--- src/rtl/poker_round_fsm.sv ---
// poker_round_fsm: sequences a poker game through hands, dealing phases and
// betting rounds, tracking the seat to act, the unfolded seats, the round and
// the hand number.
// Optional feature macro: POKER_RESTART_EN -- when defined, start_game in HALT
// restarts the game; when undefined, HALT is left only by reset.
module poker_round_fsm #(
    parameter int NUM_PLAYERS = 4,
    parameter int NUM_HANDS   = 32,
    parameter int NUM_ROUNDS  = 4
) (
    input  logic                                               clk,
    input  logic                                               reset,
    input  logic                                               start_game,
    output logic                                               deal_req,
    input  logic                                               deal_ack,
    input  logic                                               act_valid,
    input  logic                                               act_fold,
    output logic [$clog2(NUM_PLAYERS)-1:0]                     cur_player,
    output logic [NUM_PLAYERS-1:0]                             active_mask,
    output logic [1:0]                                         round_idx,
    output logic [((NUM_HANDS > 1) ? $clog2(NUM_HANDS) : 1)-1:0] hand_number,
    output logic                                               showdown,
    output logic                                               hand_done,
    output logic [2:0]                                         game_state,
    output logic                                               game_over
);

    localparam int PW = $clog2(NUM_PLAYERS);
    localparam int HW = (NUM_HANDS > 1) ? $clog2(NUM_HANDS) : 1;
    localparam int CW = $clog2(NUM_PLAYERS + 1);

    localparam logic [NUM_PLAYERS-1:0] SEAT0      = NUM_PLAYERS'(1);
    localparam logic [PW-1:0]          LAST_SEAT  = PW'(NUM_PLAYERS - 1);
    localparam logic [HW-1:0]          LAST_HAND  = HW'(NUM_HANDS - 1);
    localparam logic [1:0]             LAST_ROUND = 2'(NUM_ROUNDS - 1);

    typedef enum logic [2:0] {
        S_IDLE     = 3'd0,
        S_DEAL     = 3'd1,
        S_BET      = 3'd2,
        S_SHOWDOWN = 3'd3,
        S_HAND_END = 3'd4,
        S_HALT     = 3'd5
    } state_t;

    state_t                 state_q,   state_d;
    logic [PW-1:0]          cur_q,     cur_d;
    logic [NUM_PLAYERS-1:0] mask_q,    mask_d;
    logic [1:0]             round_q,   round_d;
    logic [HW-1:0]          hand_q,    hand_d;
    logic [PW-1:0]          dealer_q,  dealer_d;
    logic [CW-1:0]          pending_q, pending_d;

    logic [NUM_PLAYERS-1:0] fold_mask;
    logic [CW-1:0]          remaining;

    // First unfolded seat at or after 'start', searching upward with wrap.
    function automatic logic [PW-1:0] first_at_or_after(
        input logic [NUM_PLAYERS-1:0] mask,
        input logic [PW-1:0]          start
    );
        logic [PW-1:0]          result;
        logic                   found;
        logic [NUM_PLAYERS-1:0] rot;
        int                     idx;
        result = start;
        found  = 1'b0;
        for (int i = 0; i < NUM_PLAYERS; i++) begin
            idx = (int'(start) + i) % NUM_PLAYERS;
            rot = mask >> idx;
            if (!found && rot[0]) begin
                result = PW'(idx);
                found  = 1'b1;
            end
        end
        return result;
    endfunction

    // Next unfolded seat strictly after 'cur', with wrap.
    function automatic logic [PW-1:0] next_after(
        input logic [NUM_PLAYERS-1:0] mask,
        input logic [PW-1:0]          cur
    );
        logic [PW-1:0] start;
        start = (cur == LAST_SEAT) ? '0 : cur + 1'b1;
        return first_at_or_after(mask, start);
    endfunction

    function automatic logic [CW-1:0] popcount(input logic [NUM_PLAYERS-1:0] mask);
        logic [CW-1:0] n;
        n = '0;
        for (int i = 0; i < NUM_PLAYERS; i++) begin
            n = n + CW'(mask[i]);
        end
        return n;
    endfunction

    // Next-state and next-value logic for the game sequencer.
    always_comb begin
        // NOTE: every signal driven here gets a default first so no latch is inferred.
        state_d   = state_q;
        cur_d     = cur_q;
        mask_d    = mask_q;
        round_d   = round_q;
        hand_d    = hand_q;
        dealer_d  = dealer_q;
        pending_d = pending_q;
        fold_mask = mask_q;
        remaining = '0;

        case (state_q)
            S_IDLE: begin
                if (start_game) begin
                    state_d  = S_DEAL;
                    hand_d   = '0;
                    round_d  = '0;
                    dealer_d = '0;
                    mask_d   = '1;
                end
            end

            S_DEAL: begin
                if (deal_ack) begin
                    state_d   = S_BET;
                    cur_d     = first_at_or_after(mask_q, dealer_q);
                    pending_d = popcount(mask_q);
                end
            end

            S_BET: begin
                if (act_valid) begin
                    fold_mask = act_fold ? (mask_q & ~(SEAT0 << cur_q)) : mask_q;
                    remaining = popcount(fold_mask);
                    mask_d    = fold_mask;
                    pending_d = pending_q - 1'b1;
                    cur_d     = next_after(fold_mask, cur_q);
                    // A fold-out ends the hand even if the round was also complete.
                    if (act_fold && remaining == CW'(1)) begin
                        state_d = S_HAND_END;
                    end else if (pending_q == CW'(1)) begin
                        if (round_q == LAST_ROUND) begin
                            state_d = S_SHOWDOWN;
                        end else begin
                            round_d = round_q + 1'b1;
                            state_d = S_DEAL;
                        end
                    end
                end
            end

            S_SHOWDOWN: begin
                state_d = S_HAND_END;
            end

            S_HAND_END: begin
                if (hand_q == LAST_HAND) begin
                    state_d = S_HALT;
                end else begin
                    hand_d   = hand_q + 1'b1;
                    dealer_d = (dealer_q == LAST_SEAT) ? '0 : dealer_q + 1'b1;
                    mask_d   = '1;
                    round_d  = '0;
                    state_d  = S_DEAL;
                end
            end

            S_HALT: begin
`ifdef POKER_RESTART_EN
                if (start_game) begin
                    state_d  = S_DEAL;
                    hand_d   = '0;
                    round_d  = '0;
                    dealer_d = '0;
                    mask_d   = '1;
                end
`else
                state_d = S_HALT;
`endif
            end

            default: begin
                state_d = S_IDLE;
            end
        endcase
    end

    // State and datapath registers with asynchronous reset.
    always_ff @(posedge clk or posedge reset) begin
        // NOTE: sequential state uses non-blocking assignments so all registers update together.
        if (reset) begin
            state_q   <= S_IDLE;
            cur_q     <= '0;
            mask_q    <= '0;
            round_q   <= '0;
            hand_q    <= '0;
            dealer_q  <= '0;
            pending_q <= '0;
        end else begin
            state_q   <= state_d;
            cur_q     <= cur_d;
            mask_q    <= mask_d;
            round_q   <= round_d;
            hand_q    <= hand_d;
            dealer_q  <= dealer_d;
            pending_q <= pending_d;
        end
    end

    // Outputs decode directly from registered state, so reset clears them at once.
    assign deal_req    = (state_q == S_DEAL);
    assign showdown    = (state_q == S_SHOWDOWN);
    assign hand_done   = (state_q == S_HAND_END);
    assign game_over   = (state_q == S_HALT);
    assign game_state  = state_q;
    assign cur_player  = cur_q;
    assign active_mask = mask_q;
    assign round_idx   = round_q;
    assign hand_number = hand_q;

endmodule

--- config.mk ---
export PLATFORM = ihp-sg13g2
export DESIGN_NAME = poker_round_fsm
export DESIGN_NICKNAME = d
export VERILOG_FILES = /design/src/rtl/poker_round_fsm.sv
export SDC_FILE = /design/constraint.sdc
export NUM_CORES = 1
export LEC_CHECK = 0
export BUFFER_PORTS_ARGS = -buffer_cell sg13g2_buf_2
export CAP_MARGIN = 20
export CORE_MARGIN = 20
export CORE_UTILIZATION = 58
export CTS_CLUSTER_DIAMETER = 60
export DETAILED_ROUTE_END_ITERATION = 10
export PLACE_DENSITY_LB_ADDON = 0.15
export SYNTH_ARGS = -nofsm -noshare
export SYNTH_HDL_FRONTEND = slang
export SYNTH_SLANG_ARGS = --single-unit
--- constraint.sdc ---
create_clock -name clk -period 1.3 [get_ports clk]
set_input_delay 0.13 -clock clk [delete_from_list [all_inputs] [get_ports clk]]
set_output_delay 0.13 -clock clk [all_outputs]
set_load 0.01 [all_outputs]
==> impl_results.md, run 1 <==
- Largest family of logic cells by synthesized area: simple AND/OR/NAND/NOR gates
- # DRC: 0
- Final core occ: about 73%
- CP most frequent cell: a221oi_1
- Synth top area share: 33.8%
- R2R depth: 7
- RSZ-0062 raised after global routing: yes
- Dpl hpwl: 5.00 mm
- Max VDD drop: 14.6 mV
- Leakage: ~100 nW
- RePlAce Congestion: 0.503
- Max_cap viols: 0
- CTS Root Cell: buf_4
- Vias in the first global route: 1,799
- Worst-Margin Slew: between 200 and 250 ps
- Mux share of post-synthesis cell area: around 2.4%
- Synth Register Bits: 21
- Commonest register cell after synthesis: dfrbpq_1
- Gr usage total: 7.28%
- Max-fanout violation count: 0
- First-pass GRT wire length: 10.6 mm
- Top Ports: 26
- HP Start: start_game
- Outcome: finished, final reports clean
- Via count: 1,799
- Area growth syn-to-layout: 17.9%
- Core area: 0.00490 sq mm
- Die width: between 100 and 150 microns
- Post-synth cell types: 31
- Die Y-Extent: 112 microns
- Worst Path Buf+Inv: 1
- Dpl cells: 284
- PwrDens: 1010 mW/mm^2
- Clk sinks: 21
- Die ar.: 0.0126 sq mm
- Post-synthesis compound-gate area fraction: between 20% and 30%
- CTS Buf Count: 5
- Slowest CP cell: dfrbpq_2
- Max Slew Vio Count: 0
- Htree depth: 2
- Non-filler cells, final: 299
- Clock period minus worst slack: 1280 ps
- Mapped Nets: ~240
- CP Launch Type: flip-flop
- DR pass1 iterations: 4
- Final-report setup violation count: 0
- Well tap count: 0
- Critical path class: reg2reg
- Top delay family on crit path: compound AO/OA/AOI/OAI gates
- Nets: 304
- Worst Path Arrival: roughly 1300 ps
- Type of the worst min-delay path: in2reg
- Initial antenna violation count: 0
- Post-DR vias/cell: 6.02
- FMAX: about 780 MHz
- Crit end category: flip-flop
- Final Hold Viols: 0
- # diodes: 0
- Cell Chain, Critical Path: nand3b_1, nand2b_1, a221oi_1, o21ai_1, buf_2, or2_1, a221oi_1
- Largest net degree at the start of global routing: 9
- Simple-gate share of the synthesized area: 29.8%
- Clock buffer depth: 2
- Placed instance area: 0.00341 sq mm
- Clock-pin slew on the worst setup and hold paths: 40 ps
- Top cells by area, synth: dfrbpq_1, o21ai_1, a21oi_1, nand2_1, nor2_1
- CP required: 1350 ps
- Initial Utilization: 62.1%
- DR WL/cell: between 20 and 25 microns
- Warnings, synthesis: 1
- Number of I/O port buffers: 25
- Wirelength, routed: 6.41 mm
- Period utilization: 98.1%
- Post-synthesis sequential area ratio: 33.8%
- CP Max Fanout: 7
- Syn Area/Cell: about 13 sq um
- Clk Latency, worst-skew pair: roughly 180 ps
- Post-route cell area: 0.00359 sq mm
- Antenna viol nets, final: 0
- Worst Skew: 3.01 ps
- CTS tree: built
- R2r startpoint: cur_player[1]
- Syn Inst Count: about 240
- R2r endpoint: game_state[2]
- Iteration-0 DRC Markers: about 150
- Core Rows: 18
- Hold path depth: 4
- Worst path max stage delay: about 220 ps
- Xor and xnor area share after synthesis: 1.43%
- Slew headroom: about 90%
- Share of layout cells above drive strength 1: around a fifth
- Reg2Reg Setup Slack: 20 ps
- Mapped cell area: 0.00304 sq mm
- Hold Crit Endpoint: hand_number[4]
- Grt total ovfl: 0
- Post-synth top area cell: dfrbpq_1
- Count of hold-fix buffers inserted at cts: 0
- TNS Setup: 0 ps
-- worst max path at each step --
| stage | from | to | slack (ps) | depth (start not counted) |
|---|---|---|---|---|
| 6_report | cur_player[1] | game_state[2] | 20 | 7 |
| 3_3_place_gp | cur_player[1] | game_state[1] | 90 | 8 |
| 4_1_cts | cur_player[1] | round_idx[0] | 9 | 6 |
| 5_1_grt | cur_player[1] | game_state[2] | -40 | 7 |
| 2_1_floorplan | active_mask[0] | game_state[2] | 110 | 7 |
| 3_5_place_dp | cur_player[0] | round_idx[0] | 6 | 6 |
-- report_power, final --
part           internal (mW)  switching, mW
combinational          0.849           1.04
clock                  0.148          0.141
sequential              1.23          0.209
-- registers in the layout, summed over array words and instances, names as in the netlist --
name         cells
active_mask      4
cur_player       2
dealer_q         2
game_state       3
hand_number      5
pending_q        3
round_idx        2
-- cells by family after synthesis --
| logic type | count (synthesis) |
|---|---|
| XOR/XNOR | 3 |
| buffers and inverters | 33 |
| AND/OR/NAND/NOR | 102 |
| AO/OA/AOI/OAI | 75 |
| flip-flops | 21 |
| multiplexers | 4 |
-- stage by stage --
stage	hold WS (ps)	setup slack [ps]	total power, mW
final	225	24.4	3.62
after global placement	291	88.8	3.20
after global routing	222	-42.9	3.90
after floorplan	273	107	2.64
after CTS	224	8.54	3.52
after detailed placement	293	5.61	3.23
-- cell type report --
cell class | count | area (sq um)
clock buffer | 5 | 72.6
clock inverter | 3 | 16.3
fill | 260 | 1310
inverter | 19 | 111
multi-input combinational | 184 | 1790
sequential | 21 | 1040
timing repair buffer | 67 | 559
-- Yosys cell counts, types with 7 or more instances --
cell / number
a21o_1: 7
a21oi_1: 20
a221oi_1: 7
buf_1: 10
dfrbpq_1: 21
inv_1: 16
nand2_1: 23
nand2b_1: 9
nand3_1: 7
nor2_1: 18
nor2b_1: 9
nor3_1: 7
o21ai_1: 35
-- cells in the final DEF, fill, tap and decap left out --
master / Yosys / layout
inv_2: 3 / 4
xor2_1: 1 / 1
xnor2_1: 2 / 2
nor4_1: 2 / 2
a21o_1: 7 / 7
nor2b_2: 2 / 4
dfrbpq_2: 0 / 7
buf_4: 1 / 6
nand3b_1: 2 / 2
dfrbpq_1: 21 / 14
o21ai_1: 35 / 35
nor3_1: 7 / 7
nor2b_1: 9 / 7
and4_1: 2 / 2
a221oi_1: 7 / 7
nand2_1: 23 / 23
nand3_1: 7 / 7
inv_1: 16 / 18
buf_2: 2 / 36
and3_2: 2 / 2
or2_1: 6 / 6
buf_1: 10 / 30
nand4_1: 4 / 4
nand2b_1: 9 / 9
nor2_1: 18 / 18
a21oi_2: 0 / 1
and2_1: 6 / 6
or3_1: 1 / 1
mux2_1: 4 / 4
a22oi_1: 6 / 6
and3_1: 2 / 2
a21oi_1: 20 / 19
-- timing repair --
action                     4_1_cts  5_1_grt
cloned                           0        0
setup endpoints to repair        1       11
hold endpoints to repair         0        0
pin swaps                        1        4
setup buffers                    0        7
gates resized for setup          1       12
-- routing by layer --
layer / vias up / track usage, % / routed length, microns
Metal1: 965 / - / -
Metal2: 786 / 18.5 / 3440
Metal3: 48 / 11.5 / 2730
Metal4: 0 / 0 / 232
Metal5: - / 0 / 0
-- worst register-to-register path, delay by kind of cell (launching register included) --
kind,cells,stage delay [ps]
buffers and inverters,1,120
AO/OA/AOI/OAI,3,490
flip-flops,1,220
AND/OR/NAND/NOR,3,310
Power figures use the tool's default switching activity.
==> inputs of run 2 (changes only) <==
--- a/config.mk
+++ b/config.mk
@@ -9,4 +9,6 @@
 export CAP_MARGIN = 20
+export CELL_PAD_IN_SITES_DETAIL_PLACEMENT = 0
+export CELL_PAD_IN_SITES_GLOBAL_PLACEMENT = 1
 export CORE_MARGIN = 20
-export CORE_UTILIZATION = 58
+export CORE_UTILIZATION = 44
 export CTS_CLUSTER_DIAMETER = 60
==> constraint.sdc (replaced) <==
create_clock -name clk -period 1.3 [get_ports clk]
set_input_delay 0.065 -clock clk [delete_from_list [all_inputs] [get_ports clk]]
set_output_delay 0.065 -clock clk [all_outputs]
set_load 0.01 [all_outputs]
==> impl_results.md, run 2 (same netlist as run 1, synthesis figures left out) <==
- Outcome: finished, final reports clean
- Worst-Margin Slew: 275 ps
- First-pass GRT wire length: 10.9 mm
- CP required: 1350 ps
- Comb pwr share: 52.3%
- Sw Pwr: 1.37 mW
- Share of layout cells above drive strength 1: 16.4%
- Non-filler cells, final: slightly below 300
- CTS Root Cell: buf_4
- Type of the worst min-delay path: in2reg
- Core Rows: 21
- Die ar.: about 0.015 sq mm
- Final-report setup violation count: 0
- Max VDD drop: 5.23 mV
- Critical path class: reg2reg
- Top Ports: 26
- Max_cap viols: 0
- Dpl hpwl: ~5.2 mm
- Worst Skew: 3.33 ps
- Antenna viol nets, final: 0
- Largest net degree at the start of global routing: 9
- Clk sinks: 21
- Core area: 0.00655 sq mm
- Htree depth: 2
- FMAX: 811 MHz
- Layout fillers: 402
- Initial Utilization: 46.4%
- Die Y-Extent: ~120 microns
- Clock-pin slew on the worst setup and hold paths: 40 ps
- Number of I/O port buffers: 25
- Die width: 123 microns
- Sw frac: approximately two fifths
- Iteration-0 DRC Markers: 65
- Placed instance area: 0.00344 sq mm
- Post-route cell area: 0.00356 sq mm
- Wirelength, routed: roughly 6.5 mm
- CP Max Fanout: 6
- Clock power frac: between 8 and 9%
- CTS Buf Count: 5
- Commonest non-fill, non-tap cell in the layout: o21ai_1
- Max Slew Vio Count: 0
- Clk Latency, worst-skew pair: 190 ps
- Initial antenna violation count: 0
- Max-fanout violation count: 0
- Dpl cells: 287
- Most frequent cells in the layout: o21ai_1, buf_1, buf_2
- Sequential Area: between 0.001 and 0.0015 sq mm
- Clock buffer depth: 2
- Slew headroom: 89.1%
- Vias in the first global route: 1,813
- Post-DR vias/cell: 6.05
- Via count: 1,804
- RePlAce Congestion: 0.487
- Clock period minus worst slack: around 1200 ps
- Count of hold-fix buffers inserted at cts: 0
- # DRC: 0
- Max FFs per register: 5
- Final Hold Viols: 0
- Crit end category: flip-flop
- DR WL/cell: around 22 microns
- Area growth syn-to-layout: 17.1%
- Worst Path Arrival: 1280 ps
- Well tap count: 0
- Reg power frac: 39.6%
- Period utilization: 94.8%
- # diodes: 0
- DR pass1 iterations: 4
- PwrDens: 1010 mW/mm^2
- Cell-internal power: approximately 2.2 mW
- Gr usage total: 6.05%
- Leakage: between 200 and 250 nW
- CTS tree: built
- Grt total ovfl: 0
- Nets: between 300 and 400
- CP Launch Type: flip-flop
- Multi-input combinational cell area: ~0.0018 sq mm
## run 2: changes by cell type in the layout (fill, tap and decap cells not counted), moves of 2 or more
cell / before / now
nor2b_1: 7 / 9
nor2b_2: 4 / 2
dfrbpq_2: 7 / 5
dfrbpq_1: 14 / 16
buf_2: 36 / 31
buf_1: 30 / 34
## run 2: worst paths after layout
check                            endpoint  slack (ps)          start  depth (start not counted)
hold / removal             hand_number[4]         130     start_game                          4
setup reg to reg             round_idx[0]          70  cur_player[1]                          6
setup / recovery             round_idx[0]          70  cur_player[1]                          6
min in group asynchronous  hand_number[3]         220          reset                          2
hold reg to reg              pending_q[2]         300   pending_q[2]                          2
max in group asynchronous  hand_number[4]         800          reset                          3
## run 2: worst max-delay path, stage by stage (launching register included)
cell and delay [ps]:
dfrbpq_2 210, nand3b_1 100, a21o_1 150, and4_1 100
o21ai_1 240, nand3_1 140, a221oi_1 140
## run 2: timing repair
item                                   in CTS  in global routing
setup buffers                               0                  3
setup endpoints to repair                   0                 12
gates resized for setup                     0                  7
endpoints found under the hold margin       0                  0
## run 2: area by class of cell
| type | count | share of cell area, % |
|---|---|---|
| Timing Repair Buffer | 66 | 15.5 |
| Clock buffer | 5 | 2.04 |
| Inverter | 19 | 3.05 |
| Multi-Input combinational cell | 184 | 49.8 |
| Sequential cell | 21 | 29.1 |
| Clock inverter | 3 | 0.458 |
## run 2: power by group through the flow
stage,clock network (mW),logic [mW],registers [mW]
global placement,0,1.86,1.42
finish,0.291,1.88,1.42
detailed placement,0,1.86,1.42
CTS,0.299,1.86,1.41
global route,0.323,2.11,1.46
floorplan,0,1.26,1.39
## run 2: routing by layer
metal / GRT usage, % / part of all wire, % / up-vias / wire length (microns)
Metal1: - / - / 962 / -
Metal2: 14.6 / 52 / 809 / 3380
Metal3: 10.1 / 45 / 31 / 2930
Metal4: 0 / 2.5 / 2 / 165
Metal5: 0 / 0.12 / - / 8
## run 2: metrics by stage
| stage | util [%] | setup TNS [ps] | worst slack [ps] | hold slack [ps] | total power, mW |
|---|---|---|---|---|---|
| after global routing | 54.4 | -7.35 | -7.35 | 157 | 3.89 |
| after global placement | 52.5 | 0 | 77.3 | 293 | 3.29 |
| after CTS | 53.8 | 0 | 28.9 | 135 | 3.57 |
| after detailed placement | 52.5 | 0 | 41.9 | 296 | 3.28 |
| after floorplan | - | 0 | 107 | 220 | 2.64 |
| final | 54.4 | 0 | 67.6 | 135 | 3.59 |
==> inputs of run 3 (changes only) <==
SETUP_SLACK_MARGIN = 0.3   (was default)
==> impl_results.md, run 3 (same netlist as run 1, synthesis figures left out) <==
- Vias in the first global route: about 2,000
- Type of the worst min-delay path: in2async
- Max Slew Vio Count: 0
- Period utilization: a little over nine tenths
- Core Rows: 21
- Crit end category: flip-flop
- Wirelength, routed: slightly below 7 mm
- Cell-internal power: between 2 and 2.5 mW
- Clk Latency, worst-skew pair: 190 ps
- Clock-pin slew on the worst setup and hold paths: 50 ps
- Die Y-Extent: 123 microns
- Iteration-0 DRC Markers: 102
- TNS Setup: 0 ps
- Post-route cell area: ~0.0037 sq mm
- Slowest CP cell: dfrbpq_2
- Worst path max stage delay: 200 ps
- Max_cap viols: 0
- Sw frac: 38.4%
- Initial antenna violation count: 0
- Gr usage total: under 10%
- Worst Skew: 4.95 ps
- Post-DR vias/cell: 5.88
- Layout fillers: 407
- Reg power frac: a little under 40%
- Outcome: finished, final reports clean
- Max VDD drop: ~5.4 mV
- Top Ports: 26
- Commonest non-fill, non-tap cell in the layout: buf_1
- CTS tree: built
- Largest net degree at the start of global routing: 9
- Multi-input combinational cell area: 0.00181 sq mm
- CP Launch Type: flip-flop
- Sequential Area: 0.00104 sq mm
- Via count: 1,824
- DRT Metal2 WL: around 3.7 mm
- DR pass1 iterations: 4
- Initial Utilization: ~46%
- Htree depth: 2
- Max FFs per register: 5
- Cell Chain, Critical Path: nand3b_1, buf_1, a21o_1, and4_1, o21ai_1, buf_1, nand4_1, o21ai_1
- CP required: 1370 ps
- R2R depth: 8
- Well tap count: 0
- Final core occ: a little under three fifths
- Worst Path Arrival: 1300 ps
- DR WL/cell: 22.3 microns
- Max-fanout violation count: 0
- RSZ-0062 raised after global routing: yes
- Most frequent cells in the layout: buf_1, o21ai_1, buf_2
- Placed instance area: around 0.0035 sq mm
- CTS Root Cell: buf_4
- RePlAce Congestion: 0.484
- Antenna viol nets, final: 0
- Clock power frac: 8.2%
- Non-filler cells, final: 310
- Top Layer Used: Metal5
- Grt total ovfl: 0
- Dpl hpwl: 5.31 mm
- Core area: around 0.0066 sq mm
- Critical path class: reg2reg
- Worst-Margin Slew: 238 ps
- Final Hold Viols: 0
- FMAX: 813 MHz
- R2r startpoint: active_mask[0]
- Clk sinks: 21
- Number of I/O port buffers: 25
- Share of layout cells above drive strength 1: 19.7%
- R2r endpoint: game_state[0]
- Final-report setup violation count: 0
- # DRC: 0
- Dpl cells: about 290
- Sw Pwr: 1.43 mW
- Clock buffer depth: 2
- Routed Metal3 length: 3.08 mm
- First-pass GRT wire length: 11.4 mm
- CP Max Fanout: 4
- # diodes: 0
- Leakage: 189 nW
- PwrDens: 996 mW/mm^2
- Clock period minus worst slack: 1230 ps
- Routed wl Metal4: roughly 74 microns
- Reg2Reg Setup Slack: 70 ps
- Nets: approximately 320
- CTS Buf Count: 5
- Die width: 123 microns
- Area growth syn-to-layout: 22.8%
- Slew headroom: 90.5%
- Die ar.: 0.0152 sq mm
- Comb pwr share: 53.0%
[run 3: cell types whose count changed in the layout (fill, tap and decap cells not counted), sizes merged]
cell,before,now
buf,71,83
[run 3: worst max-delay path by stage]
stage	start	cells after the start	to	slack [ps]
detailed placement	active_mask[0]	6	game_state[2]	30
global placement	cur_player[1]	8	game_state[1]	120
floorplan	active_mask[0]	7	game_state[2]	120
CTS	active_mask[0]	6	game_state[2]	90
finish	active_mask[0]	8	game_state[0]	70
global route	active_mask[0]	6	game_state[2]	-60
[run 3: layout make-up]
| class | count | area share, % |
|---|---|---|
| clock buffers | 5 | 1.94 |
| clock inverters | 3 | 0.437 |
| inverters | 19 | 2.91 |
| multi-input cells | 184 | 48.5 |
| flip-flops and latches | 21 | 27.9 |
| repair buffers | 78 | 18.3 |
[run 3: worst max-delay path, delay by kind of cell (launching register included)]
kind	cells	cell delay, ps
DFF	1	200
buffers and inverters	2	220
and+or+nand+nor	3	320
AOI/OAI and AO/OA	3	360
[run 3: timing repair]
item | 4_1_cts | 5_1_grt
hold endpoints to repair | 0 | 0
setup buffers | 15 | 2
pin swaps | 10 | 2
hold buffers | 0 | 0
setup endpoints to repair | 20 | 18
resized for setup | 8 | 3
[run 3: power groups by stage]
stage	clock (mW)	sequential [mW]	combinational [mW]
after floorplan	0	1.42	1.34
after global placement	0	1.46	1.83
after detailed placement	0	1.46	1.82
after CTS	0.313	1.44	1.96
after global routing	0.337	1.47	2.19
final	0.307	1.44	1.97
[run 3: per-stage QoR]
stage	power (mW)	hold WS, ps	worst slack (ps)
2_1_floorplan	2.77	220	120
3_3_place_gp	3.29	291	116
3_5_place_dp	3.29	293	29.2
4_1_cts	3.71	115	91.7
5_1_grt	4.00	123	-59.1
6_report	3.72	113	70.4
[run 3: routing by layer]
| layer | GRT usage, % | vias to the layer above |
|---|---|---|
| Metal4 | 0 | 2 |
| Metal5 | 0 | - |
| Metal2 | 16.1 | 818 |
| Metal3 | 10.2 | 18 |
| Metal1 | - | 986 |
